[config.mk]
export PLATFORM = ihp-sg13g2
export DESIGN_NAME = adsr_envelope_ctrl
export DESIGN_NICKNAME = d
export VERILOG_FILES = /design/src/rtl/adsr_pkg.sv /design/src/rtl/env_tick_gen.sv /design/src/rtl/adsr_envelope_ctrl.sv
export SDC_FILE = /design/constraint.sdc
export NUM_CORES = 1
export LEC_CHECK = 0
export BUFFER_PORTS_ARGS = -buffer_cell sg13g2_buf_4
export CAP_MARGIN = 25
export CORE_ASPECT_RATIO = 0.6
export CORE_MARGIN = 20
export CORE_UTILIZATION = 56
export DETAILED_ROUTE_END_ITERATION = 8
export PLACE_DENSITY_LB_ADDON = 0.12
export RECOVER_POWER = 100
export SKIP_LAST_GASP = 1
export SYNTH_ARGS = -nofsm -noshare
export SYNTH_HDL_FRONTEND = slang
export SYNTH_SLANG_ARGS = --single-unit
[constraint.sdc]
create_clock -name clk -period 2.6 [get_ports clk]
set_clock_uncertainty 0.05 [all_clocks]
set_input_delay 0.52 -clock clk [delete_from_list [all_inputs] [get_ports clk]]
set_output_delay 0.52 -clock clk [all_outputs]
set_load 0.02 [all_outputs]
[src/rtl/adsr_pkg.sv]
// Shared definitions for the ADSR envelope controller: state encoding,
// default amplitude width and the saturating arithmetic used by the FSM.
package adsr_pkg;

    localparam int AMP_W_DEF   = 10;
    localparam int AMP_MAX_DEF = (1 << AMP_W_DEF) - 1;

    typedef enum logic [2:0] {
        ST_IDLE    = 3'd0,
        ST_ATTACK  = 3'd1,
        ST_DECAY   = 3'd2,
        ST_SUSTAIN = 3'd3,
        ST_RELEASE = 3'd4
    } state_t;

    // a + b clamped to lim; one extra bit keeps the carry visible
    function automatic logic [31:0] sat_add(input logic [31:0] a,
                                            input logic [31:0] b,
                                            input logic [31:0] lim);
        logic [32:0] sum;
        sum = {1'b0, a} + {1'b0, b};
        if (sum >= {1'b0, lim})
            return lim;
        return sum[31:0];
    endfunction

    // a - b clamped to lim from below; a start at or below lim snaps to lim
    function automatic logic [31:0] sat_sub(input logic [31:0] a,
                                            input logic [31:0] b,
                                            input logic [31:0] lim);
        if (a <= lim)
            return lim;
        if ((a - lim) <= b)
            return lim;
        return a - b;
    endfunction

endpackage

[src/rtl/env_tick_gen.sv]
// Free-running prescaler: one-clock tick strobe every CLKSPEED/TICK_HZ clocks.
module env_tick_gen #(
    parameter int CLKSPEED = 48_000_000,
    parameter int TICK_HZ  = 48_000
) (
    input  logic clk,
    input  logic rst,
    output logic tick_o
);

    localparam int DIV   = CLKSPEED / TICK_HZ;
    localparam int CNT_W = (DIV > 1) ? $clog2(DIV) : 1;
    localparam logic [CNT_W-1:0] LAST = CNT_W'(DIV - 1);

    logic [CNT_W-1:0] cnt_q;
    logic [CNT_W-1:0] cnt_d;

    assign tick_o = (cnt_q == LAST);

    // wrap to zero on the tick clock, otherwise count up
    always_comb begin
        cnt_d = tick_o ? '0 : cnt_q + CNT_W'(1);
    end

    // prescaler register
    always_ff @(posedge clk or posedge rst) begin
        if (rst)
            cnt_q <= '0;
        else
            cnt_q <= cnt_d;
    end

endmodule

[src/rtl/adsr_envelope_ctrl.sv]
// ADSR envelope controller: synchronises the player gate, detects note-on /
// note-off edges and steps the voice amplitude once per prescaled tick.
module adsr_envelope_ctrl
    import adsr_pkg::*;
#(
    parameter int CLKSPEED = 48_000_000,
    parameter int TICK_HZ  = 48_000,
    parameter int AMP_W    = AMP_W_DEF
) (
    input  logic             clk,
    input  logic             rst,
    input  logic             gate_in,
    input  logic [AMP_W-1:0] attack_step,
    input  logic [AMP_W-1:0] decay_step,
    input  logic [AMP_W-1:0] sustain_level,
    input  logic [AMP_W-1:0] release_step,
    output logic [AMP_W-1:0] amp_out,
    output logic             retrig,
    output logic             active,
    output logic [2:0]       state_out
);

    localparam logic [AMP_W-1:0] AMP_MAX = {AMP_W{1'b1}};

    logic             tick;
    logic             gate_s1_q, gate_s2_q, gate_s3_q;
    logic             rise, fall, fall_evt, legal;
    state_t           state_q, state_d;
    logic [AMP_W-1:0] amp_q, amp_d, amp_tick;
    logic             retrig_q, retrig_d;
    logic             active_q, active_d;

    env_tick_gen #(
        .CLKSPEED (CLKSPEED),
        .TICK_HZ  (TICK_HZ)
    ) u_tick (
        .clk    (clk),
        .rst    (rst),
        .tick_o (tick)
    );

    // two-flop synchroniser plus one history flop for edge detection
    always_ff @(posedge clk or posedge rst) begin
        if (rst) begin
            gate_s1_q <= 1'b0;
            gate_s2_q <= 1'b0;
            gate_s3_q <= 1'b0;
        end else begin
            gate_s1_q <= gate_in;
            gate_s2_q <= gate_s1_q;
            gate_s3_q <= gate_s2_q;
        end
    end

    assign rise     = gate_s2_q & ~gate_s3_q;
    assign fall     = ~gate_s2_q & gate_s3_q;
    assign legal    = (state_q <= ST_RELEASE);
    // note-off only matters while the note is still sounding
    assign fall_evt = fall & ((state_q == ST_ATTACK) || (state_q == ST_DECAY) ||
                              (state_q == ST_SUSTAIN));

    // amplitude the current state would move to on a tick
    always_comb begin
        amp_tick = '0;
        case (state_q)
            ST_ATTACK:  amp_tick = (attack_step == '0) ? AMP_MAX :
                            AMP_W'(sat_add(32'(amp_q), 32'(attack_step), 32'(AMP_MAX)));
            ST_DECAY:   amp_tick = (decay_step == '0) ? sustain_level :
                            AMP_W'(sat_sub(32'(amp_q), 32'(decay_step), 32'(sustain_level)));
            ST_SUSTAIN: amp_tick = sustain_level;
            ST_RELEASE: amp_tick = (release_step == '0) ? '0 :
                            AMP_W'(sat_sub(32'(amp_q), 32'(release_step), 32'd0));
            default:    amp_tick = '0;
        endcase
    end

    // state register together with the registered outputs
    always_ff @(posedge clk or posedge rst) begin
        if (rst) begin
            state_q  <= ST_IDLE;
            amp_q    <= '0;
            retrig_q <= 1'b0;
            active_q <= 1'b0;
        end else begin
            state_q  <= state_d;
            amp_q    <= amp_d;
            retrig_q <= retrig_d;
            active_q <= active_d;
        end
    end

    // next state: edges win over the tick, segment ends when its target is reached
    always_comb begin
        state_d = state_q;
        if (!legal) begin
            state_d = ST_IDLE;
        end else if (rise) begin
            state_d = ST_ATTACK;
        end else if (fall_evt) begin
            state_d = ST_RELEASE;
        end else if (tick) begin
            case (state_q)
                ST_ATTACK:  if (amp_tick == AMP_MAX)       state_d = ST_DECAY;
                ST_DECAY:   if (amp_tick == sustain_level) state_d = ST_SUSTAIN;
                ST_RELEASE: if (amp_tick == '0)            state_d = ST_IDLE;
                default:    state_d = state_q;
            endcase
        end
    end

    // outputs: amplitude only moves on an edge-free tick, retrig marks note-on
    always_comb begin
        amp_d    = amp_q;
        retrig_d = 1'b0;
        if (!legal)
            amp_d = '0;
        else if (rise)
            retrig_d = 1'b1;
        else if (!fall_evt && tick)
            amp_d = amp_tick;
        active_d = (state_d != ST_IDLE);
    end

    assign amp_out   = amp_q;
    assign retrig    = retrig_q;
    assign active    = active_q;
    assign state_out = state_q;

endmodule

==> results_dict.tcl, run 1 <==
set metrics [dict create \
    outcome "complete, but fails checks" \
    violations "setup timing" \
    htreeDepth 2 \
    wl_metal3_um 11700 \
    yosysSeqAreaShare 0.176 \
    cp_data_arrival_time_ns 2.73 \
    layout-drive-gt1-share 0.118 \
    initial_utilization 0.589 \
    ios 58 \
    tritoncts "built" \
    die_w_um 192 \
    fmax_mhz 363 \
    drv_fanout 0 \
    layout_common_cells "buf_1 (144), nor2_1 (58), nand2_1 (57)" \
    cts.clk_slew.worst_paths_ns 0.03 \
    overflow 0 \
    pre_cts_ws_ns -0.371 \
    wl_metal4_um 1480 \
    rsz0062_at_grt "true" \
    wl_per_cell_um 27.6 \
    drc_errors 0 \
    antenna_left 0 \
    finalCritPeriodShare 1.06 \
    path_max_fanout 8 \
    synth.distinct_cells 38 \
    post-route-util 0.728 \
    cts.sinks 28 \
    vias 5617 \
    powerDensity_mw_per_mm2 419 \
    critPathKind "in -> reg" \
    rows 23 \
    tapCellCount 0 \
    maxCapViolations 0 \
    end_kind "flop" \
    final_common_cell "buf_1" \
    relSlewSlack 0.814 \
    slew_viol_final 0 \
    grt_pass1_vias 5389 \
    vdd_drop_max_uv 13300 \
    core_mm2 0.0132 \
    grt_pass1_wl_um 35300 \
    finalNetCount 885 \
    antenna_found_initial 0 \
    die_h_um 131 \
    viasPerCell 6.69 \
    ys_warn_count 1 \
    worstMarginPinSlew_ns 0.466 \
    grt_start_max_net_pins 9 \
    p_leak_uw 0.279 \
    worst_slack_ns -0.152 \
    synth_cells 668 \
    numPortBuffers 57 \
    antenna_cells 0 \
    synth_nets 711 \
    hold_viol_final 0 \
    cts_buffer_depth 2 \
    dieArea_mm2 0.0253 \
    cts_root_buf "buf_8" \
    fin_cells 840 \
    wl_metal2_um 9680 \
    min_period_ns 2.75 \
    insertion_delay_ns 0.14 \
    synth_flop_cell "dfrbpq_1" \
    finalSetupViolCount 3 \
    dr.pass1.iters 5 \
    drt-initial-drc-count 480 \
    area_delta_synth_final_pct 23.5 \
    place_congestion 0.604 \
    numCtsBuffers 5 \
    ys_ff_latch 28 \
    worst_setup_path_start_kind "input port" \
    track_usage 0.120 \
    required_ns 2.58 \
    placed_cells 826 \
    wirelength_um 23200 \
    hpwl_um 19500 \
    avgSynthCellArea_um2 11.7 \
    hold_path_class "reg -> reg" \
    netlist_area_mm2 0.00780 \
    finalSetupTns_ns -0.384 \
]
## worst max-delay path, cell delays in order
cell and delay (ns):
buf_16 0.06, nand2b_2 0.04, o21ai_1 0.06, buf_2 0.11
a21o_2 0.16, a21o_2 0.15, a22oi_1 0.15, xnor2_1 0.14
a22oi_1 0.11, a221oi_1 0.25, buf_8 0.15, buf_16 0.08
nand3_1 0.09, nand4_1 0.06, buf_4 0.11, nand2_1 0.07
nor4_2 0.15, o21ai_1 0.12, or3_1 0.14
## registers in the layout (all words and copies together), names as in the netlist
name and count:
gate_s3_q 1, gate_s2_q 1, gate_s1_q 1, amp_out 10
state_out 3, retrig 1, u_tick.cnt_q 10, active 1
## stage by stage
stage,power [µW],hold slack [ns],instance area [µm²]
after global placement,3510,0.136,9380
after global routing,4250,0.143,9630
final,4030,0.143,9630
after floorplan,2630,0.134,7850
after CTS,3900,0.143,9600
after detailed placement,3600,0.135,9380
## path summary, 6_finish.rpt
kind	to	cells after the start	slack (ns)	from
min in group asynchronous	u_tick.cnt_q[1]	2	0.85	rst
setup / recovery	active	19	-0.15	sustain_level[0]
setup reg to reg	active	18	-0.07	amp_out[0]
hold reg to reg	gate_s2_q	0	0.14	gate_s1_q
max in group asynchronous	u_tick.cnt_q[6]	4	1.10	rst
hold / removal	gate_s2_q	0	0.14	gate_s1_q
## where the power goes
part           total [µW]  internal, µW  switching (µW)
Combinational        3000          1330            1680
Clock                 242           142            99.8
Sequential            789           696            93.0
Total                4030          2160            1870
## Yosys cell counts, drive strengths merged, types with 16 or more instances
master | number | share of area
nor4 | 19 | 0.028
nand2b | 31 | 0.037
or2 | 19 | 0.022
nor2 | 59 | 0.055
and2 | 26 | 0.030
nand2 | 57 | 0.053
nand3 | 27 | 0.031
xor2 | 30 | 0.056
inv | 38 | 0.027
nor2b | 22 | 0.027
buf | 48 | 0.058
a21oi | 39 | 0.047
xnor2 | 37 | 0.069
a21o | 16 | 0.027
o21ai | 56 | 0.065
a221oi | 23 | 0.043
nor3 | 20 | 0.026
dfrbpq | 28 | 0.18
## cell families after synthesis
group / share of synthesized area
compound gates: 0.202
mux: 0.0279
flops: 0.176
simple gates: 0.384
xor+xnor: 0.125
buf+inv: 0.0847
## layout make-up
cell class,instances,area [µm²]
sequential,28,1370
fill,673,3600
multi-input combinational,554,5830
clock buffer,5,118
inverter,38,207
timing repair buffer,215,2100
## what timing repair did
item	in CTS	in global routing
endpoints found under the setup margin	6	8
setup buffers	5	6
cloned	0	0
gates resized for setup	5	11
pin swaps	18	19
hold buffers	0	0
## per-layer routing
metal / GRT usage / vias up / share of wire
Metal5: 0.00363 / - / 0.011
Metal1: - / 2690 / -
Metal4: 0.00422 / 14 / 0.064
Metal3: 0.224 / 332 / 0.51
Metal2: 0.249 / 2581 / 0.42
Power figures use the tool's default switching activity.
==> run 2, diff against run 1 <==
- CORE_UTILIZATION: 56 -> 50
- GPL_ROUTABILITY_DRIVEN: not set -> 0
==> run 2 against run 1 <==
Compared with the run above: the flow still finishes with violations (setup timing); routed wire length is 0.60% higher; hold slack better by 0.0048 ns; sequential share of layout area is 0.096 points lower; count of clock-buffer cells in the layout stayed put; global-route usage is 0.64 points lower; clock power hardly changed.
==> results_dict.tcl, run 2 (same netlist as run 1, synthesis figures left out) <==
set metrics [dict create \
    outcome "complete, but fails checks" \
    violations "setup timing" \
    hpwl_um 20100 \
    core_mm2 0.0146 \
    dieArea_mm2 0.0275 \
    finalNetCount 893 \
    critPathKind "in -> reg" \
    p_int_uw 2110 \
    cp_data_arrival_time_ns 2.74 \
    wirelength_um 23300 \
    holdBufCountCts 0 \
    p_clk_frac 0.060 \
    antenna_cells 0 \
    seqPwrFrac 0.198 \
    vias 5445 \
    worst_slack_ns -0.166 \
    numCtsBuffers 5 \
    worstReg2RegStart "amp_out[0]" \
    initial_utilization 0.534 \
    fin_cells 848 \
    reg2reg_to "active" \
    rows 24 \
    finalSetupViolCount 5 \
    dr.pass1.iters 5 \
    hold_depth 0 \
    tritoncts "built" \
    track_usage 0.113 \
    hold_path_class "reg -> reg" \
    p_switching_uw 1860 \
    insertion_delay_ns 0.14 \
    grt_start_max_net_pins 9 \
    powerDensity_mw_per_mm2 410 \
    overflow 0 \
    final_common_cell "buf_1" \
    vdd_drop_max_uv 7480 \
    path_max_fanout 8 \
    htreeDepth 2 \
    r2r_slack_ns -0.15 \
    power.share.switching 0.469 \
    grt_pass1_vias 5483 \
    cts.sinks 28 \
    required_ns 2.57 \
    combPwrFrac 0.742 \
    drt-initial-drc-count 322 \
    min_period_ns 2.77 \
    wl_metal4_um 1030 \
    num-fill-cells 804 \
    p_leak_uw 0.356 \
    hold_viol_final 0 \
    finalCritPeriodShare 1.06 \
    layout-drive-gt1-share 0.139 \
    antenna_left 0 \
    relSlewSlack 0.811 \
    die_h_um 137 \
    grt_pass1_wl_um 35800 \
    cts_buffer_depth 2 \
    holdPathEnd "gate_s2_q" \
    wl_metal2_um 9760 \
    fmax_mhz 361 \
    wl_per_cell_um 27.5 \
    tapCellCount 0 \
    end_kind "flop" \
    antenna_found_initial 0 \
    layout_common_cells "buf_1 (139), nor2_1 (58), nand2_1 (57)" \
    die_w_um 201 \
    drv_fanout 0 \
    rsz0062_at_grt "true" \
    r2r_cells 19 \
    ios 58 \
    drc_errors 0 \
    finalPower_uw 3980 \
    area_delta_synth_final_pct 24.3 \
    maxCapViolations 0 \
    worst_setup_path_start_kind "input port" \
    hp-start "gate_s1_q" \
    worstMarginPinSlew_ns 0.473 \
    viasPerCell 6.42 \
    slew_viol_final 0 \
    cts_root_buf "buf_8" \
    wl_metal3_um 12000 \
    numPortBuffers 57 \
    placed_cells 834 \
    cts.clk_slew.worst_paths_ns 0.03 \
]
==> run 2: metal layers <==
layer / global-route usage / part of all wire
Metal5: 0.00849 / 0.023
Metal4: 0.000837 / 0.044
Metal3: 0.211 / 0.51
Metal2: 0.234 / 0.42
==> run 2: worst max-delay path, cell delays in order <==
cell and delay, ns:
buf_16 0.06, nor2b_2 0.10, nor3_1 0.21, nor4_1 0.11
nor3_2 0.14, xor2_1 0.13, nor2_1 0.05, or4_1 0.24
a221oi_1 0.20, buf_4 0.18, mux2_1 0.17, or3_1 0.18
nor3_2 0.09, and4_1 0.18, a21oi_2 0.06, or3_1 0.13
==> run 2: cell type report <==
cell class              instances  area [µm²]  area share
repair buffers                223        2140       0.220
clock buffers                   5         118      0.0122
inverters                      38         210      0.0217
multi-input cells             554        5860       0.604
flip-flops and latches         28        1370       0.142
==> run 2: through the flow <==
| step | util | instance area, µm² | hold WS [ns] | setup TNS [ns] | worst slack (ns) |
|---|---|---|---|---|---|
| global route | 0.664 | 9690 | 0.148 | -1.20 | -0.305 |
| detailed placement | 0.646 | 9430 | 0.140 | -1.14 | -0.305 |
| floorplan | - | 7850 | 0.134 | -0.00115 | -0.00115 |
| CTS | 0.659 | 9610 | 0.148 | -0.0899 | -0.0899 |
| global placement | 0.646 | 9420 | 0.136 | -0.531 | -0.233 |
| finish | 0.664 | 9690 | 0.147 | -0.365 | -0.166 |
==> run 2: power groups by stage <==
stage,registers (µW),clock network (µW),logic (µW)
2_1_floorplan,778,0,1850
3_3_place_gp,785,0,2720
3_5_place_dp,790,0,2800
4_1_cts,785,241,2850
5_1_grt,795,256,3160
6_report,786,239,2950
==> run 2: worst max path at each step <==
stage          slack, ns        startpoint      to  cells after the start
4_1_cts            -0.09  sustain_level[0]  active                     16
2_1_floorplan     -0.001  sustain_level[0]  active                     16
5_1_grt            -0.30  sustain_level[0]  active                     18
3_3_place_gp       -0.23  sustain_level[0]  active                     16
6_report           -0.17  sustain_level[0]  active                     16
3_5_place_dp       -0.30  sustain_level[0]  active                     15
==> run 2: what timing repair did <==
| action | in CTS | in global routing |
|---|---|---|
| setup buffers | 6 | 4 |
| pin swaps | 8 | 21 |
| setup endpoints to repair | 5 | 11 |
| gates resized for setup | 6 | 12 |
==> run 3, diff against run 2 <==
- ABC_AREA: not set -> 1
==> run 3 against run 2 <==
Compared with the run above: die area down 12%; highest routed layer unchanged; via count down 14%; sequential power up 0.5%; hold slack worse by 0.0027 ns; clock power about the same; area after synthesis down 16%; the run still ends with setup timing unresolved.
==> results_dict.tcl, run 3 <==
set metrics [dict create \
    powerDensity_mw_per_mm2 401 \
    netlist_area_mm2 0.00658 \
    vdd_drop_max_uv 7170 \
    synth_flop_cell "dfrbpq_1" \
    synth_cells 632 \
    path_buf_inv 3 \
    antenna_left 0 \
    multi_input_area_mm2 0.00459 \
    power.share.switching 0.462 \
    grt_pass1_wl_um 29000 \
    worstMarginPinSlew_ns 0.390 \
    synth_nets 675 \
    htreeDepth 2 \
    die_h_um 129 \
    ys_ff_latch 28 \
    p_leak_uw 0.279 \
    cp_data_arrival_time_ns 2.73 \
    overflow 0 \
    wl_per_cell_um 22.2 \
    hold_depth 0 \
    hpwl_um 15100 \
    p_int_uw 1860 \
    antenna_cells 0 \
    ios 58 \
    synth.distinct_cells 32 \
    numCtsBuffers 5 \
    hp-start "gate_s1_q" \
    synth_top_cell_by_area "dfrbpq_1" \
    required_ns 2.58 \
    r2r_slack_ns -0.09 \
    worst_setup_path_start_kind "input port" \
    track_usage 0.102 \
    combPwrFrac 0.702 \
    crit_path_max_incr_delay_ns 0.15 \
    drv_fanout 0 \
    top_layer "Metal5" \
    yosys-top-cells-area "dfrbpq_1 (21%), nand2_1 (18%), nand3_1 (8.6%), nor2_1 (7.6%), inv_1 (7.3%)" \
    r2r_cells 28 \
    crit_family "simple AND/OR/NAND/NOR gates" \
    netlist.area_leader.share 0.209 \
    cts_root_buf "buf_8" \
    fin_cells 826 \
    insertion_delay_ns 0.14 \
    drt-initial-drc-count 252 \
    worst_slack_ns -0.154 \
    rsz0062_at_grt "true" \
    hold_viol_final 0 \
    num-fill-cells 663 \
    finalCritPeriodShare 1.06 \
    antenna_found_initial 0 \
    path_max_fanout 7 \
    holdPathEnd "gate_s2_q" \
    violations "setup timing" \
    wirelength_um 18300 \
    avgSynthCellArea_um2 10.4 \
    dieArea_mm2 0.0242 \
    tritoncts "built" \
    finalSetupViolCount 4 \
    slowest_stage "o21ai_1" \
    wl_metal4_um 1020 \
    viasPerCell 5.70 \
    slew_viol_final 0 \
    core_mm2 0.0123 \
    placed_cells 799 \
    initial_utilization 0.535 \
    end_kind "flop" \
    grt_start_max_net_pins 9 \
    seq_area_mm2 0.00137 \
    rows 22 \
    p_clk_frac 0.069 \
    cpMostUsedCell "nand2_2" \
    p_switching_uw 1600 \
    critPathKind "in -> reg" \
    wl_metal2_um 8220 \
    cts.clk_slew.worst_paths_ns 0.03 \
    min_period_ns 2.75 \
    outcome "complete, but fails checks" \
    grt_pass1_vias 4687 \
    layout_common_cells "nand2_1 (142), buf_1 (141), inv_1 (88)" \
    dr.pass1.iters 5 \
    seqPwrFrac 0.229 \
    fmax_mhz 363 \
    hold_path_class "reg -> reg" \
    wl_metal3_um 9060 \
    maxCapViolations 0 \
    die_w_um 188 \
    reg2reg_to "active" \
    finalPower_uw 3450 \
    drc_errors 0 \
    ys_warn_count 1 \
    relSlewSlack 0.845 \
    holdBufCountCts 0 \
    finalNetCount 871 \
    numPortBuffers 57 \
    vias 4705 \
    yosysSeqAreaShare 0.209 \
    cts.sinks 28 \
    final_common_cell "nand2_1" \
    cts_buffer_depth 2 \
    ys_top_cells_by_count "nand2_1 (161), inv_1 (88), nor2_1 (69), nand3_1 (62), a21oi_1 (30)" \
    area_delta_synth_final_pct 31.1 \
    layout-drive-gt1-share 0.161 \
    tapCellCount 0 \
    yosysMostFrequentCell "nand2_1" \
    worstReg2RegStart "amp_out[1]" \
]
[run 3: metrics by stage]
step	setup WS [ns]	cell area, µm²	TNS (ns)	utilization	hold slack, ns
floorplan	0.0239	6580	0	-	0.134
global placement	-0.245	8180	-0.702	0.666	0.136
detailed placement	-0.275	8180	-0.856	0.666	0.139
CTS	-0.0350	8620	-0.0663	0.701	0.147
global route	-0.345	8620	-1.30	0.701	0.155
finish	-0.154	8620	-0.370	0.701	0.145
[run 3: power by group through the flow]
stage	clock network, µW	registers [µW]	logic (µW)
final	239	790	2430
after global routing	258	802	2660
after CTS	242	793	2380
after detailed placement	0	798	2190
after global placement	0	796	2150
after floorplan	0	793	1390
[run 3: kinds of logic after synthesis]
| group | after synthesis | synth area share |
|---|---|---|
| simple gates | 381 | 0.478 |
| buf+inv | 108 | 0.115 |
| compound gates | 76 | 0.113 |
| xor+xnor | 39 | 0.0861 |
| flops | 28 | 0.209 |
[run 3: how the worst max path moves through the flow]
stage	slack, ns	depth (start not counted)	startpoint	endpoint
floorplan	0.02	27	sustain_level[2]	active
global placement	-0.24	23	sustain_level[3]	active
detailed placement	-0.27	23	sustain_level[3]	active
CTS	-0.03	26	sustain_level[3]	active
global route	-0.35	28	sustain_level[2]	active
finish	-0.15	26	sustain_level[3]	active
[run 3: cell type report]
type	count	area share
Multi-Input combinational cell	496	0.533
Timing Repair Buffer	205	0.233
Inverter	92	0.0615
Clock buffer	5	0.0137
Sequential cell	28	0.159
[run 3: timing repair]
| item | in CTS | in global routing |
|---|---|---|
| endpoints found under the setup margin | 4 | 7 |
| pin swaps | 29 | 12 |
| endpoints found under the hold margin | 0 | 0 |
| setup buffers | 22 | 5 |
| resized for setup | 30 | 13 |
[run 3: per-layer routing]
metal	GRT usage	vias up
Metal4	0.00175	4
Metal5	0	-
Metal3	0.181	224
Metal2	0.231	2047
Metal1	-	2430
